`src/rtl/vm_pkg.sv`:
```
// vm_pkg: dispenser state encoding and coin denominations.
// Shared with VMControl and coin_collector.
`default_nettype none

package vm_pkg;

   typedef enum logic [2:0] {
      IDLE   = 3'd0,
      TEN_HI = 3'd1,
      TEN_LO = 3'd2,
      ONE_HI = 3'd3,
      ONE_LO = 3'd4,
      DONE   = 3'd5
   } state_t;

   localparam int COIN_TEN = 10;
   localparam int COIN_ONE = 1;

endpackage

`default_nettype wire

```
`src/rtl/pulse_timer.sv`:
```
// pulse_timer: loadable down-counter that times the eject HI and gap LO phases.
// Load value N gives N+1 cycles before the phase ends.
`default_nettype none

module pulse_timer #(
   parameter int W = 8
) (
   input  logic         clk,
   input  logic         rst,
   input  logic         load,
   input  logic [W-1:0] load_value,
   input  logic         tick,
   output logic         expired
);

   logic [W-1:0] count;

   always_ff @(posedge clk or posedge rst) begin
      if (rst) begin
         count <= '0;
      end else if (load) begin
         count <= load_value;
      end else if (tick && (count != '0)) begin
         count <= count - W'(1);
      end
   end

   assign expired = (count == '0);

endmodule

`default_nettype wire

```
`src/rtl/change_dispenser.sv`:
```
// change_dispenser: turns a change request into paced ten-yuan then one-yuan eject pulses.
// Outputs are registered from the next state, so they are glitch-free Moore outputs.
`default_nettype none

module change_dispenser
   import vm_pkg::*;
#(
   parameter int VALUE_W      = 8,
   parameter int PULSE_CYCLES = 4,
   parameter int GAP_CYCLES   = 4
) (
   input  logic               clk,
   input  logic               rst,
   input  logic               ret_coin,
   input  logic [VALUE_W-1:0] ret_value,
   output logic               eject_ten,
   output logic               eject_one,
   output logic               busy,
   output logic               done,
   output logic [VALUE_W-1:0] remaining
);

   localparam int TIMER_W = 8;
   localparam logic [TIMER_W-1:0] PULSE_LOAD = TIMER_W'(PULSE_CYCLES - 1);
   localparam logic [TIMER_W-1:0] GAP_LOAD   = TIMER_W'(GAP_CYCLES - 1);
   localparam logic [VALUE_W-1:0] TEN_V      = VALUE_W'(COIN_TEN);
   localparam logic [VALUE_W-1:0] ONE_V      = VALUE_W'(COIN_ONE);

   state_t               state;
   state_t               state_next;
   logic                 ret_coin_q;
   logic                 start;
   logic [VALUE_W-1:0]   remaining_next;
   logic                 timer_load;
   logic                 timer_tick;
   logic [TIMER_W-1:0]   timer_value;
   logic                 timer_expired;

   assign start = ret_coin & ~ret_coin_q;

   // Greedy choice of the next coin for the amount still owed.
   function automatic state_t pick_coin(input logic [VALUE_W-1:0] amount);
      if (amount >= TEN_V)
         return TEN_HI;
      else if (amount != '0)
         return ONE_HI;
      else
         return DONE;
   endfunction

   pulse_timer #(
      .W (TIMER_W)
   ) u_timer (
      .clk        (clk),
      .rst        (rst),
      .load       (timer_load),
      .load_value (timer_value),
      .tick       (timer_tick),
      .expired    (timer_expired)
   );

   always_comb begin
      state_next     = state;
      remaining_next = remaining;
      timer_load     = 1'b0;
      timer_tick     = 1'b0;
      timer_value    = PULSE_LOAD;
      case (state)
         IDLE: begin
            if (start) begin
               remaining_next = ret_value;
               state_next     = pick_coin(ret_value);
               timer_load     = 1'b1;
            end
         end
         TEN_HI, ONE_HI: begin
            timer_tick = 1'b1;
            if (timer_expired) begin
               if (state == TEN_HI) begin
                  if (remaining >= TEN_V) remaining_next = remaining - TEN_V;
                  state_next = TEN_LO;
               end else begin
                  if (remaining >= ONE_V) remaining_next = remaining - ONE_V;
                  state_next = ONE_LO;
               end
               timer_load  = 1'b1;
               timer_value = GAP_LOAD;
            end
         end
         TEN_LO, ONE_LO: begin
            timer_tick = 1'b1;
            if (timer_expired) begin
               state_next = pick_coin(remaining);
               timer_load = 1'b1;
            end
         end
         DONE:    state_next = IDLE;
         default: state_next = IDLE;
      endcase
   end

   // The edge register samples every cycle, so edges seen while busy are consumed.
   always_ff @(posedge clk or posedge rst) begin
      if (rst) begin
         state      <= IDLE;
         ret_coin_q <= 1'b0;
         remaining  <= '0;
         eject_ten  <= 1'b0;
         eject_one  <= 1'b0;
         busy       <= 1'b0;
         done       <= 1'b0;
      end else begin
         state      <= state_next;
         ret_coin_q <= ret_coin;
         remaining  <= remaining_next;
         eject_ten  <= (state_next == TEN_HI);
         eject_one  <= (state_next == ONE_HI);
         busy       <= (state_next != IDLE);
         done       <= (state_next == DONE);
      end
   end

endmodule

`default_nettype wire

```
`config.mk`:
```
export PLATFORM = ihp-sg13g2
export DESIGN_NAME = change_dispenser
export DESIGN_NICKNAME = d
export VERILOG_FILES = /design/src/rtl/vm_pkg.sv /design/src/rtl/pulse_timer.sv /design/src/rtl/change_dispenser.sv
export SDC_FILE = /design/constraint.sdc
export NUM_CORES = 1
export LEC_CHECK = 0
export ABC_CLOCK_PERIOD_IN_PS = 1700
export BUFFER_PORTS_ARGS = -buffer_cell sg13g2_buf_2
export CAP_MARGIN = 20
export CELL_PAD_IN_SITES_DETAIL_PLACEMENT = 1
export CELL_PAD_IN_SITES_GLOBAL_PLACEMENT = 1
export CORE_UTILIZATION = 48
export DETAILED_ROUTE_END_ITERATION = 12
export PLACE_DENSITY_LB_ADDON = 0.1
export RECOVER_POWER = 50
export SYNTH_ARGS = -nofsm -noshare
export SYNTH_HDL_FRONTEND = slang
export SYNTH_SLANG_ARGS = --single-unit
```
`constraint.sdc`:
```
create_clock -name clk -period 1.7 [get_ports clk]
set_input_delay 0.425 -clock clk [delete_from_list [all_inputs] [get_ports clk]]
set_output_delay 0.425 -clock clk [all_outputs]
set_load 0.05 [all_outputs]
```
`ihp-sg13g2_excerpts/config.mk`:
```
# Excerpt of ihp-sg13g2/config.mk
# A value set with ?= is a default, which the design's own settings replace.
export DONT_USE_CELLS += \
sg13g2_lgcp_1 \
sg13g2_sighold \
sg13g2_slgcp_1 \
sg13g2_dfrbp_2
export IO_PLACER_V ?= Metal2
export IO_PLACER_H ?= Metal3
export CORE_MARGIN ?= 17.5
export PLACE_DENSITY ?= 0.65
export MIN_ROUTING_LAYER    ?= Metal2
export MAX_ROUTING_LAYER    ?= Metal5
```
`ihp-sg13g2_excerpts/tech.lef`:
```
# Excerpt of ihp-sg13g2/lef/sg13g2_tech.lef
LAYER Metal1
  TYPE ROUTING ;
  DIRECTION HORIZONTAL ;
  PITCH 0.42 ;
  WIDTH 0.16 ;
END Metal1
LAYER Metal2
  TYPE ROUTING ;
  DIRECTION VERTICAL ;
  PITCH 0.48 ;
  WIDTH 0.20 ;
END Metal2
LAYER Metal3
  TYPE ROUTING ;
  DIRECTION HORIZONTAL ;
  PITCH 0.42 ;
  WIDTH 0.20 ;
END Metal3
LAYER Metal4
  TYPE ROUTING ;
  DIRECTION VERTICAL ;
  PITCH 0.48 ;
  WIDTH 0.20 ;
END Metal4
LAYER Metal5
  TYPE ROUTING ;
  DIRECTION HORIZONTAL ;
  PITCH 0.42 ;
  WIDTH 0.20 ;
END Metal5
# Excerpt of ihp-sg13g2/lef/sg13g2_stdcell.lef
SITE CoreSite
  CLASS CORE ;
  SIZE 0.48 BY 3.78 ;
END CoreSite
```
`ihp-sg13g2_excerpts/setRC.tcl`:
```
# Excerpt of ihp-sg13g2/setRC.tcl
# Resistance in kohm and capacitance in pF, per um of wire. Final timing uses extracted values instead.
set_layer_rc -layer Metal2 -resistance 2.53519E-03 -capacitance 1.69121E-04
set_layer_rc -layer Metal3 -resistance 1.54329E-03 -capacitance 1.82832E-04
set_layer_rc -layer Metal4 -resistance 6.31424E-04 -capacitance 1.66454E-04
set_layer_rc -layer Metal5 -resistance 6.84051E-04 -capacitance 8.57431E-05
set_wire_rc -signal -resistance 2.07259E-03 -capacitance 1.73072E-04
set_wire_rc -clock -resistance 2.48603E-03 -capacitance 1.44812E-04
```
`ihp-sg13g2_excerpts/cells.lib`:
```
/* An excerpt, not the whole library; the values are those that the flow read. Cells: for some kinds
   of gate, the type with the most instances after synthesis. It also covers part of the worst setup
   path after layout. Delay tables are given for some arcs of that path, cut to the rows and columns
   near its slews and loads. Where several tables fit an arc's edges, the slowest sets its delay;
   tables that set no delay on this path are left out. Everything else is left out. */
/* ihp-sg13g2/lib/sg13g2_stdcell_typ_1p20V_25C.lib */
library (sg13g2_stdcell_typ_1p20V_25C) {
  delay_model : table_lookup;
  capacitive_load_unit (1,pf);
  leakage_power_unit : "1pW";
  time_unit : "1ns";
  voltage_unit : "1V";
  nom_temperature : 25;
  nom_voltage : 1.2;
  operating_conditions (sg13g2_stdcell_typ_1p20V_25C) {
    process : 1;
    temperature : 25;
    voltage : 1.2;
  }
  lu_table_template (TIMING_DELAY_7x7ds1) {
    variable_1 : input_net_transition;
    variable_2 : total_output_net_capacitance;
  }
  cell (sg13g2_a221oi_1) {
    area : 14.5152;
    pin (Y) {
      direction : "output";
      function : "!((A1*A2)+(B1*B2)+C1)";
      timing () {
        related_pin : "A2";
        timing_sense : negative_unate;
        timing_type : combinational;
        when : "(A1 * B1 * !B2 * !C1)";
        cell_rise (TIMING_DELAY_7x7ds1) {
          index_1 ("0.0186, 0.0966, 0.174");
          index_2 ("0.001, 0.0234");
          values ( \
            "0.118621, 0.318279", \
            "0.148888, 0.349803", \
            "0.16945, 0.373222" \
          );
        }
      }
    }
    pin (A1) {
      direction : "input";
      capacitance : 0.00296655;
    }
    pin (A2) {
      direction : "input";
      capacitance : 0.00300247;
    }
    pin (B1) {
      direction : "input";
      capacitance : 0.00292453;
    }
    pin (B2) {
      direction : "input";
      capacitance : 0.00302059;
    }
    pin (C1) {
      direction : "input";
      capacitance : 0.0028559;
    }
  }
  cell (sg13g2_and2_1) {
    area : 9.072;
    pin (X) {
      direction : "output";
      function : "(A*B)";
      timing () {
        related_pin : "B";
        timing_sense : positive_unate;
        timing_type : combinational;
        cell_fall (TIMING_DELAY_7x7ds1) {
          index_1 ("0.0186, 0.0966");
          index_2 ("0.001, 0.0234");
          values ( \
            "0.0614448, 0.117965", \
            "0.0973659, 0.155017" \
          );
        }
      }
    }
    pin (A) {
      direction : "input";
      capacitance : 0.00254256;
    }
    pin (B) {
      direction : "input";
      capacitance : 0.00253612;
    }
  }
  cell (sg13g2_buf_1) {
    area : 7.2576;
    pin (X) {
      direction : "output";
      function : "A";
      timing () {
        related_pin : "A";
        timing_sense : positive_unate;
        timing_type : combinational;
        cell_fall (TIMING_DELAY_7x7ds1) {
          index_1 ("0.0966, 0.174");
          index_2 ("0.0234, 0.039");
          values ( \
            "0.142136, 0.177085", \
            "0.163464, 0.198522" \
          );
        }
      }
    }
    pin (A) {
      direction : "input";
      capacitance : 0.00226339;
    }
  }
  cell (sg13g2_dfrbpq_1) {
    area : 48.9888;
    cell_leakage_power : 510.516;
    pin (Q) {
      direction : "output";
      function : "IQ";
      timing () {
        related_pin : "CLK";
        timing_sense : non_unate;
        timing_type : rising_edge;
        cell_rise (TIMING_DELAY_7x7ds1) {
          index_1 ("0.0186, 0.0966");
          index_2 ("0.0234, 0.039, 0.0648");
          values ( \
            "0.221556, 0.264872, 0.336742", \
            "0.259702, 0.303134, 0.374646" \
          );
        }
      }
    }
    pin (CLK) {
      direction : "input";
      capacitance : 0.00276968;
    }
    pin (D) {
      direction : "input";
      capacitance : 0.00141962;
    }
    pin (RESET_B) {
      direction : "input";
      capacitance : 0.00508666;
    }
    ff (IQ,IQN) {
      clear : "RESET_B'";
      clocked_on : "CLK";
      next_state : "D";
    }
  }
  cell (sg13g2_nand2_2) {
    area : 10.8864;
    pin (Y) {
      direction : "output";
      function : "!(A*B)";
      timing () {
        related_pin : "A";
        timing_sense : negative_unate;
        timing_type : combinational;
        cell_fall (TIMING_DELAY_7x7ds1) {
          index_1 ("0.174, 0.3294");
          index_2 ("0.001, 0.0468");
          values ( \
            "0.0604594, 0.205843", \
            "0.0763355, 0.262417" \
          );
        }
      }
    }
    pin (A) {
      direction : "input";
      capacitance : 0.00559162;
    }
    pin (B) {
      direction : "input";
      capacitance : 0.00571313;
    }
  }
  cell (sg13g2_nor2_1) {
    area : 7.2576;
    cell_leakage_power : 82.9235;
    pin (Y) {
      direction : "output";
      function : "!(A+B)";
    }
    pin (A) {
      direction : "input";
      capacitance : 0.00304068;
    }
    pin (B) {
      direction : "input";
      capacitance : 0.00291906;
    }
  }
  cell (sg13g2_nor3_1) {
    area : 9.072;
    pin (Y) {
      direction : "output";
      function : "!(A+B+C)";
      timing () {
        related_pin : "A";
        timing_sense : negative_unate;
        timing_type : combinational;
        cell_fall (TIMING_DELAY_7x7ds1) {
          index_1 ("0.0966, 0.174, 0.3294, 0.6408");
          index_2 ("0.001, 0.0234");
          values ( \
            "0.0590057, 0.125673", \
            "0.0774816, 0.161785", \
            "0.102843, 0.216692", \
            "0.136892, 0.296937" \
          );
        }
      }
    }
    pin (A) {
      direction : "input";
      capacitance : 0.00301098;
    }
    pin (B) {
      direction : "input";
      capacitance : 0.00302226;
    }
    pin (C) {
      direction : "input";
      capacitance : 0.00289876;
    }
  }
  cell (sg13g2_o21ai_1) {
    area : 9.072;
    cell_leakage_power : 126.64;
    pin (Y) {
      direction : "output";
      function : "!((A1+A2)*B1)";
      timing () {
        related_pin : "A1";
        timing_sense : negative_unate;
        timing_type : combinational;
        cell_rise (TIMING_DELAY_7x7ds1) {
          index_1 ("0.0186, 0.0966");
          index_2 ("0.001, 0.0234");
          values ( \
            "0.0668415, 0.223627", \
            "0.0953483, 0.256032" \
          );
        }
      }
    }
    pin (A1) {
      direction : "input";
      capacitance : 0.00337155;
    }
    pin (A2) {
      direction : "input";
      capacitance : 0.0033406;
    }
    pin (B1) {
      direction : "input";
      capacitance : 0.00320963;
    }
  }
}
```
=== After elaboration in Yosys (flattened, before gate mapping) ===
Index checks and enable logic that the tools add are counted.

* Output and inout port bits: 12
* Memory bits (read-only): 0
* Word-level logic and storage cells: 61
* Bits of input ports: 11
* Latch bits: 0
* Flip-flop bits (word level): 24
* Memories: 0
* RAM bits: 0

* Order comparisons: 3
* Divide/modulo/power cells: 0
* Shift operators: 0
* Multiply operators: 0
* Reduce and logical (&&, ||, !) cells: 13
* Bitwise logic cells: 2
* Muxes and demuxes: 21
* Add/sub/neg operators: 3
* Equal/unequal tests: 11

{| class="wikitable"
|+ Operator list
! operator !! number
|-
| 8-bit two-way mux || 7
|-
| 3-bit two-way mux || 8
|-
| 8-bit nonzero test || 3
|-
| 8-bit by 4-bit >= comparator with 1-bit output, second input constant || 2
|-
| 8-bit case mux with 2 select lines || 1
|-
| 8-bit by 1-bit subtractor with 8-bit output, second input constant || 2
|-
| 3-bit by 2-bit equality test with 1-bit output, second input constant || 3
|-
| 3-bit case mux with 3 select lines || 1
|-
| 8-bit by 1-bit >= comparator with 1-bit output, second input constant || 1
|-
| 8-bit zero test || 1
|-
| 8-bit by 4-bit subtractor with 8-bit output, second input constant || 1
|-
| 3-bit by 1-bit equality test with 1-bit output, second input constant || 2
|-
| 3-bit equality test, second input constant || 2
|-
| 3-bit != test, second input constant || 2
|-
| 5-bit AND reduction || 1
|-
| 2-bit != test, second input constant || 2
|-
| 2-bit nonzero test || 2
|-
| 2-bit OR reduction || 2
|-
| 4-bit OR reduction || 1
|-
| 3-bit zero test || 1
|-
| 1-bit two-way mux || 3
|-
| 3-bit nonzero test || 1
|-
| 1-bit case mux with 2 select lines || 1
|-
| 1-bit AND || 1
|-
| 2 further kinds || 2
|}

=== Depth between registers and ports, before layout ===
* Depth after elaboration: 6
* Mapped depth: 8
* Mapped depth without buffers: 7

=== By module ===
Synthesis repeated with hierarchy kept, for this count alone.

* Cells, all modules: 186
* Area total of the unflattened synthesis: 2706.5 sq um

{| class="wikitable"
|+ Modules (own cells, without submodules)
! module !! times used !! area an instance (sq um) !! cells each !! sequential area each (sq um)
|-
| change_dispenser || 1 || 1864.8 || 129 || 783.8
|-
| pulse_timer || 1 || 841.7 || 57 || 391.9
|}

=== Least setup slack after synthesis ===
Ideal clock, no wire load.

* Path kind: register to register
* Start point: register remaining[2]
* End point: register remaining[7]
* Library setup time: 122 ps
* Period minus slack after synthesis: 1286 ps
* Stages on the path, launching flop included: 8
* Buffers on the path: 1
* Arrival time: 1164 ps
* Setup slack: 414 ps
* Required time: 1578 ps
* Cell sequence: dfrbpq_1 -> nor3_1 -> and2_1 -> a221oi_1 -> nand2_2 -> buf_8 -> o21ai_1 -> o21ai_1

* Cells in the longest elaborated chain, start to end: 5
* Elaborated cells between the ends (all ways): 12
* Classes of those cells: add/sub: 2; order compare: 2; eq/ne: 2; mux: 5; reduce/logical: 1

{| class="wikitable"
|+ Ends and longest elaborated chain
! item !! RTL line !! source
|-
| start: declaration || change_dispenser.sv:20 || <nowiki>output logic [VALUE_W-1:0] remaining</nowiki>
|-
| start signal: assignment || change_dispenser.sv:115 || <nowiki>remaining <= remaining_next;</nowiki>
|-
| 8-bit by 1-bit subtractor with 8-bit output or 8-bit by 4-bit subtractor with 8-bit output (tied branches) || change_dispenser.sv:83, change_dispenser.sv:80 ||
|-
| 8-bit two-way mux (on tied branches) || change_dispenser.sv:83, change_dispenser.sv:80 ||
|-
| 8-bit two-way mux || change_dispenser.sv:79 || <nowiki>if (state == TEN_HI) begin</nowiki>
|-
| 8-bit two-way mux || change_dispenser.sv:78 || <nowiki>if (timer_expired) begin</nowiki>
|-
| 8-bit case mux with 2 select lines || change_dispenser.sv:68 || <nowiki>case (state)</nowiki>
|}

Several ways; a longest one is shown, not always the timed one. The select of a mux whose other input is x is not followed.
A chain may end at the register's enable or synchronous reset.

=== Final worst setup path ===
* Start point: register remaining[2]
* End point: register remaining[1]

* Cells in the longest elaborated chain, start to end: 3
* Elaborated cells between the ends (all ways): 5
* Classes of those cells: order compare: 2; eq/ne: 2; reduce/logical: 1

{| class="wikitable"
|+ Ends and longest elaborated chain
! item !! RTL line
|-
| 8-bit by 4-bit >= comparator with 1-bit output or 8-bit by 1-bit >= comparator with 1-bit output (tied branches) || change_dispenser.sv:80, change_dispenser.sv:83
|-
| 3-bit != test (no source line) || n/a
|-
| 5-bit AND reduction (no source line) * || n/a
|}

Mark *: on every way between the ends. The rest lies on a longest branch, timed or not.

=== The excerpt's cells in the synthesized netlist ===
{| class="wikitable"
|+ Cells by type
! cell type !! number !! area of all instances (sq um)
|-
| o21ai_1 || 27 || 244.9
|-
| dfrbpq_1 || 24 || 1175.7
|-
| nor2_1 || 16 || 116.1
|-
| and2_1 || 11 || 99.8
|-
| nor3_1 || 8 || 72.6
|-
| a221oi_1 || 3 || 43.5
|-
| nand2_2 || 3 || 32.7
|-
| buf_1 || 1 || 7.3
|-
| types not in the excerpt (25) || 76 || 816.3
|-
| all cells || 169 || 2608.9
|}

=== Cell delays on the worst setup path of the routed design ===
With extracted wires. A load is pins plus wire; the timer also models wire resistance, so a delay can differ from the table's value at that load.

* Path kind: register to register
* Clock arrival at the launching flip-flop: 0.1883 ns

{| class="wikitable"
|+ Arcs
! cell type !! arc !! transitions !! input wire delay (ns) !! input slew (ns) !! load capacitance (pF) !! arc delay (ns) !! arrival at the output (ns)
|-
| dfrbpq_1 || CLK->Q || rise->rise || 0.0000 || 0.0419 || 0.0425 || 0.2854 || 0.4736
|-
| nor3_1 || A->Y || rise->fall || 0.0007 || 0.1770 || 0.0108 || 0.1152 || 0.5895
|-
| and2_1 || B->X || fall->fall || 0.0001 || 0.0754 || 0.0116 || 0.1146 || 0.7042
|-
| a221oi_1 || A2->Y || fall->rise || 0.0001 || 0.0460 || 0.0105 || 0.2143 || 0.9186
|-
| nand2_2 || A->Y || rise->fall || 0.0001 || 0.1934 || 0.0280 || 0.1509 || 1.0696
|-
| buf_1 || A->X || fall->fall || 0.0004 || 0.1228 || 0.0276 || 0.1586 || 1.2286
|-
| o21ai_1 || A1->Y || fall->rise || 0.0001 || 0.0919 || 0.0069 || 0.1358 || 1.3645
|-
| o21ai_1 || B1->Y || rise->fall || 0.0001 || 0.1047 || 0.0025 || 0.0604 || 1.4250
|}

* Arrival time: 1.4250 ns
* Required time: 1.7779 ns
* Setup slack: 0.3529 ns

==> results.toml <==
[run_status]
status = "finished, final reports clean"

[floorplan]
dieArea_um2 = 11800
core_area_um2 = 5270
die_h_um = 109
num_rows = 19
nWellTaps = 0
io_pins = 23
start_util = 0.495
dieWidth_um = 109

[sta]
rsz0062_at_grt = "false"
setup_ws_ns = 0.353
hold_viol = 0
drv_slew = 0
min_period_over_period = 0.792
fanout_violations = 0
fmax_ghz = 0.742
skew_ns = 0.00686
worstMarginPinSlew_ns = 0.310
post-route-min-period_ns = 1.35
setup_viol = 0
slew_headroom = 0.876
finalSetupTns_ns = 0

[clock_tree]
cts_sinks = 24
root_buffer = "buf_4"
cts_setup_buffers = 0
cts_tree = "built"
numCtsBuffers = 5
htree_levels = 2
clkLatencyLatePin_ns = 0.19
clk_pin_slew_ns = 0.05
postCtsHoldBufs = 0
clock_path_buffers = 2
ctsResizeCount = 0

[setup_path]
ff2ff_setup_slack_ns = 0.35
critPathLaunchType = "register"
end_kind = "register"
path_max_fanout = 8
worstPathRequired_ns = 1.78
r2r_start = "remaining[2]"
critical_path_class = "register to register"
arrival_ns = 1.43
reg2reg_to = "remaining[1]"
ff2ff_path_depth = 7

[detailed_routing]
post-route-drc-count = 0
wl_um = 5140
dr.pass1.iters = 4
vias = 1262
dr.first_iter.drc_count = 87
drtAntennaViolNets = 0
routed-wl-metal3_um = 2250
drt-vias-per-instance = 6.22
wl_per_cell_um = 25.3
drt-metal2-wl_um = 2790
routed-wl-metal4_um = 102

[worst_hold_path]
holdPathStages = 2
hold_class = "register to register"
hold_path_end = "u_timer.count[7]"
min-delay-start = "u_timer.count[7]"

[layout]
area_delta_synth_final_pct = 10.2
layout-drive-gt1-share = 0.172
n_antenna_cell = 0
num-fill-cells = 386
multi_input_area_um2 = 1280
mostFrequentLayoutCell = "o21ai_1"
nets = 216
seqCellArea_um2 = 1180
mostFrequentLayoutCells = "27 x o21ai_1, 24 x dfrbpq_1, 18 x buf_1"
final_area_um2 = 2870

[yosys]
ys_types = 33
ys_seq_area_frac = 0.451
postSynthAreaPerCell_um2 = 15.4
syn_nets = 180
ys.warnings.count = 1
synth_cells = 169
ys_seq_elements = 24
synthesis.area_um2 = 2610

[run]
cap_violations = 0

[placement]
place_ws_ns = 0.187
place.gp.congestion = 0.526
port_buffers = 22
dpl_cell_area_um2 = 2810
hpwl_um = 4160

[global_route]
overflow = 0
grt_first_pass_wirelength_um = 8500
antenna_found_initial = 0
grt_max_degree = 9
grt_pass1_vias = 1335
gr-usage-all-layers = 0.0634

[pwr]
vdd_drop_max_v = 0.00555
p_per_area_nw_per_um2 = 343
p_leak_uw = 0.141
==> flip-flops by register name (all words and copies together), names as in the netlist <==
signal	cells
eject_ten	1
state	3
remaining	8
ret_coin_q	1
eject_one	1
busy	1
u_timer.count	8
done	1
==> synth_stat cells, drive strengths merged <==
master,n,share of area
or2,1,0.0035
xor2,2,0.011
and2,12,0.042
a221oi,3,0.017
xnor2,2,0.011
nand3,2,0.0070
buf,5,0.030
or3,4,0.019
and4,1,0.0056
nor3,10,0.040
o21ai,27,0.094
nor2,16,0.045
a21oi,12,0.042
nand3b,1,0.0049
nand2b,6,0.021
a22oi,5,0.021
nor4,6,0.042
dfrbpq,24,0.45
nor2b,4,0.015
nand4,1,0.0042
inv,11,0.024
a21o,2,0.0097
dlygate4sd1,1,0.0056
nand2,11,0.035
==> metrics by stage <==
stage                     total power [µW]   util  std cells  hold WS (ns)
after global placement                 771  0.533        198         0.272
after detailed placement               772  0.533        198         0.280
after CTS                              995  0.547        203         0.294
after floorplan                        757      -        169         0.259
final                                  984  0.545        203         0.289
after global routing                  1020  0.545        203         0.307
==> cell families after synthesis <==
| kind of cell | after synthesis | synth area share |
|---|---|---|
| AO/OA/AOI/OAI | 49 | 0.183 |
| XOR/XNOR | 4 | 0.0223 |
| buffers and inverters | 17 | 0.0598 |
| flip-flops | 24 | 0.451 |
| AND/OR/NAND/NOR | 75 | 0.284 |
==> where the power goes <==
| part | total (µW) | switching, µW | internal (µW) |
|---|---|---|---|
| Clock | 222 | 113 | 108 |
| Combinational | 23.1 | 14.1 | 9.02 |
| Sequential | 739 | 0.288 | 739 |
| Total | 984 | 128 | 856 |
==> critical path, stage by stage, from the launching register on <==
cell	delay, ns
dfrbpq_1	0.29
nor3_1	0.12
and2_1	0.11
a221oi_1	0.21
nand2_2	0.15
buf_1	0.16
o21ai_1	0.14
o21ai_1	0.06
==> worst max-delay path by stage <==
stage | from | to | slack [ns]
after global routing | state[1] | remaining[1] | 0.25
after detailed placement | ret_coin | remaining[1] | 0.19
after global placement | ret_coin | remaining[3] | 0.25
final | remaining[2] | remaining[1] | 0.35
after CTS | state[1] | remaining[1] | 0.37
after floorplan | remaining[2] | remaining[7] | 0.41
==> area by class of cell <==
class,instances,share of cell area
multi-input combinational,128,0.444
sequential,24,0.409
timing repair buffer,35,0.0991
clock buffer,5,0.0253
inverter,11,0.0221
==> routing by layer <==
| layer | share of wire | vias up | global-route usage |
|---|---|---|---|
| Metal5 | 0 | - | 0 |
| Metal4 | 0.020 | 0 | 0 |
| Metal3 | 0.44 | 24 | 0.0964 |
| Metal2 | 0.54 | 551 | 0.167 |
| Metal1 | - | 687 | - |
No activity file was read; power rests on OpenSTA's default activity.
